<file path="src/rtl/text_console_writer_pkg.sv">
// rtl/text_console_writer_pkg.sv - shared constants and types for the text console writer
// Purpose: control codes, default blank code, FSM state encoding and cursor operations.
// Ports: none (package).
package console_pkg;

    localparam logic [7:0] CHAR_CR    = 8'h0D;
    localparam logic [7:0] CHAR_LF    = 8'h0A;
    localparam logic [7:0] CHAR_BS    = 8'h08;
    localparam logic [7:0] CHAR_FF    = 8'h0C;
    localparam logic [7:0] BLANK_CODE = 8'h20;

    typedef enum logic [1:0] {
        ST_IDLE       = 2'd0,
        ST_CLR_LINE   = 2'd1,
        ST_CLR_SCREEN = 2'd2
    } state_e;

    typedef enum logic [2:0] {
        OP_NONE = 3'd0,
        OP_INC  = 3'd1,
        OP_DEC  = 3'd2,
        OP_CR   = 3'd3,
        OP_NL   = 3'd4,
        OP_HOME = 3'd5
    } cur_op_e;

endpackage

</file>
<file path="src/rtl/text_console_writer_if.sv">
// rtl/text_console_writer_if.sv - character stream and RAM write port bundle
// Purpose: groups the incoming character handshake and the text RAM write port.
// Ports: char_in/char_valid/char_ready (stream), din/write_en/waddr (RAM write port).
//   master: stream producer / RAM side; slave: the console writer.
interface text_console_writer_if #(
    parameter int data_width = 8,
    parameter int addr_width = 11
);
    logic [data_width-1:0] char_in;
    logic                  char_valid;
    logic                  char_ready;
    logic [data_width-1:0] din;
    logic                  write_en;
    logic [addr_width-1:0] waddr;

    modport master (
        output char_in, char_valid,
        input  char_ready, din, write_en, waddr
    );

    modport slave (
        input  char_in, char_valid,
        output char_ready, din, write_en, waddr
    );
endinterface

</file>
<file path="src/rtl/text_console_writer_cursor_counter.sv">
// rtl/text_console_writer_cursor_counter.sv - cursor column/row and line base register
// Purpose: holds col, row and line_base (row*cols, kept by stepping, no multiplier).
// Ports: wclk, rstn (async active-low), i_op (cursor operation),
//   o_col, o_row, o_line_base.
module cursor_counter
    import console_pkg::*;
#(
    parameter int cols       = 40,
    parameter int rows       = 30,
    parameter int addr_width = $clog2(rows*cols)
) (
    input  logic                      wclk,
    input  logic                      rstn,
    input  cur_op_e                   i_op,
    output logic [$clog2(cols)-1:0]   o_col,
    output logic [$clog2(rows)-1:0]   o_row,
    output logic [addr_width-1:0]     o_line_base
);

    localparam int COL_W = $clog2(cols);
    localparam int ROW_W = $clog2(rows);

    logic [COL_W-1:0]      r_col;
    logic [ROW_W-1:0]      r_row;
    logic [addr_width-1:0] r_line_base;

    logic                  w_row_last;
    logic                  w_col_last;
    logic [ROW_W-1:0]      w_next_row;
    logic [addr_width-1:0] w_next_base;

    assign w_row_last  = (r_row == ROW_W'(rows-1));
    assign w_col_last  = (r_col == COL_W'(cols-1));
    // Newline advance wraps the last row back to the top of the RAM.
    assign w_next_row  = w_row_last ? '0 : r_row + ROW_W'(1);
    assign w_next_base = w_row_last ? '0 : r_line_base + addr_width'(cols);

    always_ff @(posedge wclk or negedge rstn) begin
        if (!rstn) begin
            r_col       <= '0;
            r_row       <= '0;
            r_line_base <= '0;
        end else begin
            case (i_op)
                OP_INC: begin
                    if (w_col_last) begin
                        r_col       <= '0;
                        r_row       <= w_next_row;
                        r_line_base <= w_next_base;
                    end else begin
                        r_col <= r_col + COL_W'(1);
                    end
                end
                OP_DEC: begin
                    if (r_col != '0) begin
                        r_col <= r_col - COL_W'(1);
                    end
                end
                OP_CR: begin
                    r_col <= '0;
                end
                OP_NL: begin
                    r_col       <= '0;
                    r_row       <= w_next_row;
                    r_line_base <= w_next_base;
                end
                OP_HOME: begin
                    r_col       <= '0;
                    r_row       <= '0;
                    r_line_base <= '0;
                end
                default: begin
                end
            endcase
        end
    end

    assign o_col       = r_col;
    assign o_row       = r_row;
    assign o_line_base = r_line_base;

endmodule

</file>
<file path="src/rtl/text_console_writer.sv">
// rtl/text_console_writer.sv - character stream to video text RAM write port
// Purpose: consumes characters/control codes, keeps the cursor, writes the text RAM,
//   clears a line on newline and the whole screen on request.
// Ports: wclk, rstn (async active-low), bus (slave: char stream + RAM write port),
//   clear_req, busy, cursor_col, cursor_row.
module text_console_writer
    import console_pkg::*;
#(
    parameter int                    cols           = 40,
    parameter int                    rows           = 30,
    parameter int                    addr_width     = $clog2(rows*cols),
    parameter int                    data_width     = 8,
    parameter logic [data_width-1:0] BLANK          = data_width'(BLANK_CODE),
    parameter int                    CLEAR_ON_RESET = 1
) (
    input  logic                     wclk,
    input  logic                     rstn,
    text_console_writer_if.slave     bus,
    input  logic                     clear_req,
    output logic                     busy,
    output logic [$clog2(cols)-1:0]  cursor_col,
    output logic [$clog2(rows)-1:0]  cursor_row
);

    localparam int COL_W = $clog2(cols);
    localparam int ROW_W = $clog2(rows);

    localparam logic [1:0] IDLE       = ST_IDLE;
    localparam logic [1:0] CLR_LINE   = ST_CLR_LINE;
    localparam logic [1:0] CLR_SCREEN = ST_CLR_SCREEN;

    localparam logic [addr_width-1:0] LAST_ADDR = addr_width'(rows*cols-1);
    localparam logic [data_width-1:0] C_CR      = data_width'(CHAR_CR);
    localparam logic [data_width-1:0] C_LF      = data_width'(CHAR_LF);
    localparam logic [data_width-1:0] C_BS      = data_width'(CHAR_BS);
    localparam logic [data_width-1:0] C_FF      = data_width'(CHAR_FF);
    localparam logic [data_width-1:0] C_FIRST   = data_width'(8'h20);
    localparam logic [data_width-1:0] C_LAST    = data_width'(8'h7E);

    logic [1:0]            r_state;
    logic                  r_started;
    logic                  r_pend;
    logic                  r_line_go;
    logic                  r_we;
    logic [addr_width-1:0] r_waddr;
    logic [data_width-1:0] r_din;

    logic [COL_W-1:0]      w_col;
    logic [ROW_W-1:0]      w_row;
    logic [addr_width-1:0] w_line_base;
    logic [addr_width-1:0] w_cur_addr;
    logic [addr_width-1:0] w_line_end;
    logic                  w_ready;
    logic                  w_accept;
    logic                  w_printable;
    logic                  w_col_last;
    logic                  w_line_done;
    logic                  w_go_screen;
    cur_op_e               w_op;

    cursor_counter #(
        .cols       (cols),
        .rows       (rows),
        .addr_width (addr_width)
    ) u_cursor (
        .wclk        (wclk),
        .rstn        (rstn),
        .i_op        (w_op),
        .o_col       (w_col),
        .o_row       (w_row),
        .o_line_base (w_line_base)
    );

    // r_started keeps char_ready low while in reset and for the first cycle
    // after release, which is when the automatic clear gets launched.
    assign w_ready     = r_started && (r_state == IDLE) && !clear_req;
    assign w_accept    = bus.char_valid && w_ready;
    assign w_printable = (bus.char_in >= C_FIRST) && (bus.char_in <= C_LAST);
    assign w_col_last  = (w_col == COL_W'(cols-1));
    assign w_cur_addr  = w_line_base + addr_width'(w_col);
    assign w_line_end  = w_line_base + addr_width'(cols-1);
    assign w_line_done = (r_state == CLR_LINE) && r_line_go && (r_waddr == w_line_end);

    assign w_go_screen = ((r_state == IDLE) &&
                          ((!r_started && (CLEAR_ON_RESET != 0)) ||
                           (r_started && clear_req) ||
                           (w_accept && (bus.char_in == C_FF)))) ||
                         (w_line_done && (r_pend || clear_req));

    always_comb begin
        w_op = OP_NONE;
        if ((r_state == IDLE) && w_accept) begin
            if (w_printable) begin
                w_op = OP_INC;
            end else if (bus.char_in == C_LF) begin
                w_op = OP_NL;
            end else if (bus.char_in == C_CR) begin
                w_op = OP_CR;
            end else if (bus.char_in == C_BS) begin
                w_op = OP_DEC;
            end
        end else if ((r_state == CLR_SCREEN) && (r_waddr == LAST_ADDR)) begin
            w_op = OP_HOME;
        end
    end

    // The write port is registered; in the clear states r_waddr doubles as the
    // sweep counter, so write_en is high exactly while the blank sweep runs.
    always_ff @(posedge wclk or negedge rstn) begin
        if (!rstn) begin
            r_state   <= IDLE;
            r_started <= 1'b0;
            r_pend    <= 1'b0;
            r_line_go <= 1'b0;
            r_we      <= 1'b0;
            r_waddr   <= '0;
            r_din     <= '0;
        end else begin
            r_started <= 1'b1;
            r_we      <= 1'b0;
            case (r_state)
                IDLE: begin
                    if (w_accept) begin
                        if (w_printable) begin
                            r_we    <= 1'b1;
                            r_din   <= bus.char_in;
                            r_waddr <= w_cur_addr;
                            // The character goes out first; the line sweep
                            // starts on the following cycle.
                            if (w_col_last) begin
                                r_state   <= CLR_LINE;
                                r_line_go <= 1'b0;
                            end
                        end else if (bus.char_in == C_LF) begin
                            r_state   <= CLR_LINE;
                            r_line_go <= 1'b0;
                        end else if ((bus.char_in == C_BS) && (w_col != '0)) begin
                            r_we    <= 1'b1;
                            r_din   <= BLANK;
                            r_waddr <= w_cur_addr - addr_width'(1);
                        end
                    end
                end
                CLR_LINE: begin
                    if (clear_req) begin
                        r_pend <= 1'b1;
                    end
                    if (!r_line_go) begin
                        r_line_go <= 1'b1;
                        r_we      <= 1'b1;
                        r_din     <= BLANK;
                        r_waddr   <= w_line_base;
                    end else if (w_line_done) begin
                        r_state <= IDLE;
                    end else begin
                        r_we    <= 1'b1;
                        r_waddr <= r_waddr + addr_width'(1);
                    end
                end
                CLR_SCREEN: begin
                    if (r_waddr == LAST_ADDR) begin
                        r_state <= IDLE;
                    end else begin
                        r_we    <= 1'b1;
                        r_waddr <= r_waddr + addr_width'(1);
                    end
                end
                default: begin
                    r_state <= IDLE;
                end
            endcase
            if (w_go_screen) begin
                r_state <= CLR_SCREEN;
                r_we    <= 1'b1;
                r_din   <= BLANK;
                r_waddr <= '0;
                r_pend  <= 1'b0;
            end
        end
    end

    assign bus.char_ready = w_ready;
    assign bus.din        = r_din;
    assign bus.write_en   = r_we;
    assign bus.waddr      = r_waddr;
    assign busy           = (r_state != IDLE);
    assign cursor_col     = w_col;
    assign cursor_row     = w_row;

endmodule

</file>
<file path="src/flat_wrapper.sv">
// flat-port wrapper written by rule: the top's interface ports become plain ports
module text_console_writer_flat import console_pkg::*;
#(
    parameter int                    cols           = 40,
    parameter int                    rows           = 30,
    parameter int                    addr_width     = $clog2(rows*cols),
    parameter int                    data_width     = 8,
    parameter logic [data_width-1:0] BLANK          = data_width'(BLANK_CODE),
    parameter int                    CLEAR_ON_RESET = 1
)
  (wclk, rstn, clear_req, busy, cursor_col, cursor_row, bus_char_in, bus_char_valid, bus_char_ready, bus_din, bus_write_en, bus_waddr);
  text_console_writer_if #(.data_width(data_width), .addr_width(addr_width)) bus_i ();
  input  logic wclk;
  input  logic rstn;
  input  logic clear_req;
  output logic busy;
  output logic [$clog2(cols)-1:0] cursor_col;
  output logic [$clog2(rows)-1:0] cursor_row;
  input wire logic [$bits(bus_i.char_in)-1:0] bus_char_in;
  input wire logic [$bits(bus_i.char_valid)-1:0] bus_char_valid;
  output wire logic [$bits(bus_i.char_ready)-1:0] bus_char_ready;
  output wire logic [$bits(bus_i.din)-1:0] bus_din;
  output wire logic [$bits(bus_i.write_en)-1:0] bus_write_en;
  output wire logic [$bits(bus_i.waddr)-1:0] bus_waddr;
  assign bus_i.char_in = bus_char_in;
  assign bus_i.char_valid = bus_char_valid;
  assign bus_char_ready = bus_i.char_ready;
  assign bus_din = bus_i.din;
  assign bus_write_en = bus_i.write_en;
  assign bus_waddr = bus_i.waddr;
  text_console_writer #(.cols(cols), .rows(rows), .addr_width(addr_width), .data_width(data_width), .BLANK(BLANK), .CLEAR_ON_RESET(CLEAR_ON_RESET)) u_core (.wclk(wclk), .rstn(rstn), .bus(bus_i), .clear_req(clear_req), .busy(busy), .cursor_col(cursor_col), .cursor_row(cursor_row));
endmodule
</file>
<file path="config.mk">
export PLATFORM = ihp-sg13g2
export DESIGN_NAME = text_console_writer_flat
export DESIGN_NICKNAME = d
export VERILOG_FILES = /design/src/rtl/text_console_writer_pkg.sv /design/src/rtl/text_console_writer_if.sv /design/src/rtl/text_console_writer_cursor_counter.sv /design/src/rtl/text_console_writer.sv /design/src/flat_wrapper.sv
export SDC_FILE = /design/constraint.sdc
export NUM_CORES = 1
export LEC_CHECK = 0
export ABC_CLOCK_PERIOD_IN_PS = 1700
export BUFFER_PORTS_ARGS = -buffer_cell sg13g2_buf_2
export CORE_MARGIN = 20
export CORE_UTILIZATION = 54
export DETAILED_ROUTE_END_ITERATION = 12
export PLACE_DENSITY_LB_ADDON = 0.2
export SYNTH_ARGS = -nofsm -noshare
export SYNTH_HDL_FRONTEND = slang
export SYNTH_SLANG_ARGS = --single-unit
</file>
<file path="constraint.sdc">
create_clock -name wclk -period 1.7 [get_ports wclk]
set_input_delay 0.51 -clock wclk [delete_from_list [all_inputs] [get_ports wclk]]
set_output_delay 0.51 -clock wclk [all_outputs]
set_load 0.05 [all_outputs]
</file>
==> metrics.csv, run 1 <==
stage,metric,value,unit
status,status,finished with violations,
status,violated checks,setup timing,
setup_path,Critical Path RT,1.81,ns
floorplanning,Die X,150,um
setup_path,Reg2Reg Depth,8,
setup_path,kind of cell adding the most delay to the critical path,simple AND/OR/NAND/NOR gates,
synth,predominant post-synthesis flop cell,dfrbpq_1,
min_path,hold worst-path end,u_core.u_cursor.o_row[0],
finish,layout net count,598,
placed_design,Final Wtd Congestion,0.486,
pwr,maximum vdd drop,3310,uV
floorplanning,total die area,22600,sq um
finish,"leading cell type in the layout, fill and taps excluded",buf_1,
floorplanning,Row Count,28,
pwr,Tot Pwr,0.00187,W
synth,"Seq/Total Area, Yosys",32.1,%
floorplanning,initial core utilization,56.4,%
clock_network,Sink Count,43,
clock_network,CTS tree,built,
setup_path,worst flop-to-flop path startpoint,u_core.u_cursor.o_line_base[5],
global_route,"Remaining Overflow, GRT",0,
timing,FMAX,581,MHz
clock_network,H-tree Lvls,3,
synth,"FF+latch count, synth",43,
min_path,worst hold-check path type,flip-flop to flip-flop,
timing,fin crit period,1.72,ns
setup_path,Worst path max stage delay,0.22,ns
finish,P&R area growth vs syn,14.2,%
flow_run,maxcap violations,0,
clock_network,Post-CTS Hold Buffers,0,
synth,Yosys cell types,38,
timing,Worst Tran Pin Value,0.307,ns
drt,DR pass1 iterations,5,
pwr,PwrDens,249,nW/um^2
synth,Cells after Synth,476,
timing,clk_skew,0.00558,ns
setup_path,worst-path fanout max,6,
setup_path,WP data arrival,1.83,ns
global_route,total track usage,8.55,%
setup_path,critical path startpoint category,primary input,
clock_network,insertion delay to the later sink of the worst-skew pair,0.23,ns
timing,Final Hold Slack,0.296,ns
synth,Yosys top cell by area,dfrbpq_1,
min_path,hold depth,1,
clock_network,CTS Root Cell,buf_4,
timing,Slew HR,87.8,%
drt,DRC Markers,0,
setup_path,worst path cell trace,buf_8 > buf_8 > nor4_2 > nand3_1 > buf_1 > buf_1 > buf_1 > or3_2 > a21oi_1 > mux2_1 > nand3_1 > o21ai_1,
min_path,Hold Crit Start,u_core.u_cursor.o_row[0],
timing,"Slew Viols, Final",0,
setup_path,worst path bufs/invs,5,
synth,top post-synthesis cells by area,"dfrbpq_1, o21ai_1, xnor2_1",
floorplanning,tap cells,0,
clock_network,Clock Path Buffers,2,
timing,final setup violation count,2,
placed_design,DP Worst Slack,-0.214,ns
global_route,largest net degree at the start of global routing,9,
floorplanning,die height,150,um
timing,final worst slack,-0.0202,ns
global_route,first-pass GRT wire length,22200,um
floorplanning,I/O pins,45,
global_route,initial antenna violation count,0,
synth,share of the synthesized area in the top cell type,32.1,%
drt,Detail Route Antenna Nets,0,
setup_path,Critical Path Most Common Cell,buf_1,
setup_path,Setup crit end kind,flip-flop,
timing,max-fanout violation count,0,
pwr,Static Leak,289,nW
placed_design,post-DP HPWL,11300,um
drt,mean routed wirelength per cell,24.5,um
clock_network,"CTS clk-pin slew, worst paths",0.04,ns
setup_path,R2R Path End,u_core.bus.waddr[6],
placed_design,# port buffers,43,
drt,via count,3867,
finish,n_diodes,0,
synth,Mapped Area,6560,sq um
drt,final WL,14400,um
timing,fin crit share,101,%
drt,vias per cell,6.57,
synth,Mapped Avg Cell Area,13.8,sq um
timing,final hold violations,0,
drt,drt first-iter violations,283,
setup_path,register-to-register setup slack,0.09,ns
synth,Post-Syn Nets,488,
setup_path,Crit-path slowest cell,or3_2,
global_route,vias in the first global route,3638,
finish,ratio of cells with drive above 1 in the final layout,14.8,%
setup_path,Setup CP Type,primary input to flip-flop,
finish,most frequent cells in the layout,"buf_1, o21ai_1, buf_2",
synth,yosys warns,1,
floorplanning,core area,11600,sq um
clock_network,cts bufs inserted,9,
-- stage by stage --
stage | instances | setup TNS [ns] | util [%] | instance area [sq um]
finish | 589 | -0.0230 | 64.4 | 7490
global route | 589 | -0.427 | 64.4 | 7490
CTS | 578 | 0 | 63.3 | 7370
detailed placement | 564 | -4.73 | 62.0 | 7210
global placement | 564 | -3.30 | 62.0 | 7210
floorplan | 476 | -0.00846 | - | 6630
-- state kept, by name (all words and copies together), names as in the netlist --
name                         cells
u_core.bus.waddr                11
u_core.u_cursor.o_line_base      8
u_core.bus.din                   7
u_core.u_cursor.o_col            6
u_core.u_cursor.o_row            5
u_core.r_state                   2
u_core.bus.write_en              1
u_core.r_line_go                 1
u_core.r_pend                    1
u_core.r_started                 1
-- worst max path at each step --
stage | startpoint | endpoint | cells past startpoint
finish | bus_char_in[4] | u_core.u_cursor.o_col[5] | 12
global route | bus_char_in[4] | u_core.u_cursor.o_col[5] | 13
CTS | bus_char_in[2] | u_core.bus.waddr[6] | 10
detailed placement | bus_char_in[2] | u_core.bus.waddr[6] | 10
global placement | bus_char_in[2] | u_core.bus.waddr[6] | 10
floorplan | bus_char_in[6] | u_core.bus.waddr[6] | 8
-- synthesized netlist by cell type, types with 13 or more instances --
master / instances
a21oi_1: 20
a221oi_1: 13
buf_1: 15
buf_2: 25
dfrbpq_1: 43
inv_1: 23
mux2_1: 15
nand2_1: 30
nand2b_1: 13
nand3_1: 25
nand4_1: 17
nor2_1: 30
o21ai_1: 57
or2_1: 13
xnor2_1: 19
-- cell families after synthesis --
logic type / synth area share, %
flops: 32.1
mux: 4.15
other cells: 0.221
xor+xnor: 5.09
simple gates: 30.8
compound gates: 17.0
buf+inv: 10.6
-- where the power goes --
group | internal [W] | total [W] | switching (W)
Sequential | 0.00134 | 0.00134 | 0.000000125
Combinational | 0.0000407 | 0.0000920 | 0.0000512
Clock | 0.000203 | 0.000441 | 0.000237
Total | 0.00158 | 0.00187 | 0.000288
-- area by class of cell --
cell class              instances  area, sq um
fillers                       655         4140
multi-input cells             354         3760
flip-flops and latches         43         2110
repair buffers                152         1310
inverters                      24          136
clock buffers                   9          131
clock inverters                 5         27.2
tie cells                       2         14.5
-- routing by layer --
metal,global-route usage [%],share of wire (%),up-vias,wire (um)
Metal1,-,-,1944,-
Metal2,21.9,52,1767,7480
Metal3,13.2,43,156,6230
Metal4,0.166,5.1,0,730
Metal5,0,0,-,0
-- repair_timing --
item	4_1_cts	5_1_grt
setup endpoints to repair	0	24
resized for setup	0	9
setup buffers	0	11
Power figures use the tool's default switching activity.
==> run 2, diff against run 1 <==
--- a/config.mk
+++ b/config.mk
@@ -10,7 +10,7 @@
 export CORE_MARGIN = 20
 export CORE_UTILIZATION = 54
 export DETAILED_ROUTE_END_ITERATION = 12
-export PLACE_DENSITY_LB_ADDON = 0.2
+export PLACE_DENSITY = 0.78
 export SYNTH_ARGS = -nofsm -noshare
 export SYNTH_HDL_FRONTEND = slang
 export SYNTH_SLANG_ARGS = --single-unit
==> run 2 against run 1 <==
Against the previous run: the run still ends with setup timing unresolved; clock power grew 0.9%; clock skew rose by 0.0045 ns; first-iteration DRC count decreased by 10%; via count shrank 1.3%; cell area down 0.58%; combinational power shrank 7.5%; power fell by 0.22%; clock-buffer cell count unchanged; non-clock buffer count increased by 1; critical path type unchanged; largest cell class unchanged.
==> metrics.csv, run 2 (same netlist as run 1, synthesis figures left out) <==
stage,metric,value,unit
timing,max-fanout violation count,0,
status,status,finished with violations,
setup_path,worst-path fanout max,5,
timing,final hold violations,0,
setup_path,critical path startpoint category,primary input,
drt,DRC Markers,0,
timing,FMAX,576,MHz
clock_network,H-tree Lvls,3,
finish,Largest register FFs,11,
flow_run,maxcap violations,0,
setup_path,Setup crit end kind,flip-flop,
timing,final setup violation count,3,
finish,most frequent cells in the layout,"buf_1, o21ai_1, buf_2",
drt,vias per cell,6.47,
clock_network,cts bufs inserted,9,
placed_design,post-DP HPWL,11200,um
finish,fillcell total,614,
setup_path,Critical Path RT,1.79,ns
placed_design,placed insts,567,
floorplanning,Die X,150,um
global_route,vias in the first global route,3625,
drt,drt first-iter violations,254,
placed_design,# port buffers,43,
global_route,total track usage,8.53,%
timing,Slew HR,87.9,%
finish,layout net count,599,
floorplanning,initial core utilization,56.4,%
setup_path,Crit-path slowest cell,a221oi_1,
pwr,Static Leak,297,nW
floorplanning,I/O pins,45,
setup_path,Worst path max stage delay,0.22,ns
floorplanning,total die area,22600,sq um
pwr,PwrDens,250,nW/um^2
drt,mean routed wirelength per cell,24.1,um
timing,TNS Setup,-0.0589,ns
pwr,maximum vdd drop,3120,uV
finish,final core utilization,64.0,%
finish,P&R area growth vs syn,13.5,%
global_route,GR Metal2 Demand/Resource,21.8,%
clock_network,CTS Root Cell,buf_4,
timing,RSZ-0062 raised after global routing,true,
setup_path,Setup CP Type,primary input to flip-flop,
global_route,initial antenna violation count,0,
finish,fin cells,590,
floorplanning,core area,11600,sq um
timing,Final Hold Slack,0.295,ns
global_route,gr busiest metal,Metal2,
floorplanning,tap cells,0,
drt,via count,3815,
clock_network,Post-CTS Hold Buffers,0,
placed_design,dpl cell area,7200,sq um
global_route,Metal3 usage,13.3,%
status,violated checks,setup timing,
finish,n_diodes,0,
clock_network,"CTS clk-pin slew, worst paths",0.05,ns
clock_network,Clock Path Buffers,2,
timing,"Slew Viols, Final",0,
floorplanning,die height,150,um
drt,final WL,14200,um
clock_network,Sink Count,43,
clock_network,insertion delay to the later sink of the worst-skew pair,0.23,ns
timing,clk_skew,0.0100,ns
timing,Worst Tran Pin Value,0.302,ns
finish,"Design Area, Final",7450,sq um
global_route,first-pass GRT wire length,22300,um
global_route,largest net degree at the start of global routing,9,
clock_network,CTS tree,built,
global_route,grt Metal4 use,0,%
placed_design,Final Wtd Congestion,0.485,
timing,final worst slack,-0.0351,ns
drt,Detail Route Antenna Nets,0,
finish,ratio of cells with drive above 1 in the final layout,14.4,%
global_route,"Remaining Overflow, GRT",0,
setup_path,worst path cell trace,buf_2 > and3_1 > a221oi_1 > buf_2 > nor2b_1 > or4_1 > nand3_1 > buf_8 > buf_1 > o21ai_1 > o21ai_1,
floorplanning,Row Count,28,
timing,fin crit share,102,%
drt,DR pass1 iterations,5,
setup_path,WP data arrival,1.83,ns
min_path,worst hold-check path type,flip-flop to flip-flop,
finish,"leading cell type in the layout, fill and taps excluded",buf_1,
timing,fin crit period,1.74,ns
run 2: timing repair:
action                                  4_1_cts  5_1_grt
endpoints found under the setup margin        0       26
setup buffers                                 0        9
resized for setup                             0        7
run 2: through the flow:
step	total power (W)	setup slack (ns)
5_1_grt	0.00192	-0.0529
3_5_place_dp	0.00143	-0.241
6_report	0.00186	-0.0351
3_3_place_gp	0.00143	-0.196
4_1_cts	0.00187	0.0121
2_1_floorplan	0.00140	-0.00846
run 2: critical path: cells and delay by family:
family / cells / cell delay, ns
and+or+nand+nor: 4 / 0.45
AOI/OAI and AO/OA: 3 / 0.42
buffers and inverters: 4 / 0.44
run 2: layout make-up:
type	instances	area [sq um]	share of cell area (%)
multi-input cells	354	3760	50.5
tie cells	2	14.5	0.195
flip-flops and latches	43	2110	28.3
inverters	24	136	1.83
clock buffers	9	131	1.75
clock inverters	5	27.2	0.365
repair buffers	153	1270	17.1
run 2: where the power goes:
part           internal [W]  switching, W   total, W
Clock              0.000204      0.000241   0.000445
Sequential          0.00133   0.000000197    0.00133
Combinational     0.0000349     0.0000501  0.0000851
Total               0.00157      0.000291    0.00186
run 2: routing by layer:
| layer | vias to the layer above | wire, um |
|---|---|---|
| Metal1 | 1929 | - |
| Metal2 | 1774 | 7410 |
| Metal3 | 105 | 6140 |
| Metal4 | 7 | 634 |
| Metal5 | - | 30 |
run 2: final timing paths:
path                            slack [ns]                           start                              end  depth (start not counted)
worst max-delay path                 -0.04                  bus_char_in[6]              u_core.bus.waddr[3]                         11
worst min-delay path                  0.29                   u_core.r_pend                    u_core.r_pend                          2
worst max register to register        0.09  u_core.u_cursor.o_line_base[5]             u_core.bus.waddr[10]                          9
worst min register to register        0.29                   u_core.r_pend                    u_core.r_pend                          2
max in group asynchronous             0.77                            rstn  u_core.u_cursor.o_line_base[10]                          3
min in group asynchronous             0.53                            rstn                u_core.r_state[0]                          1
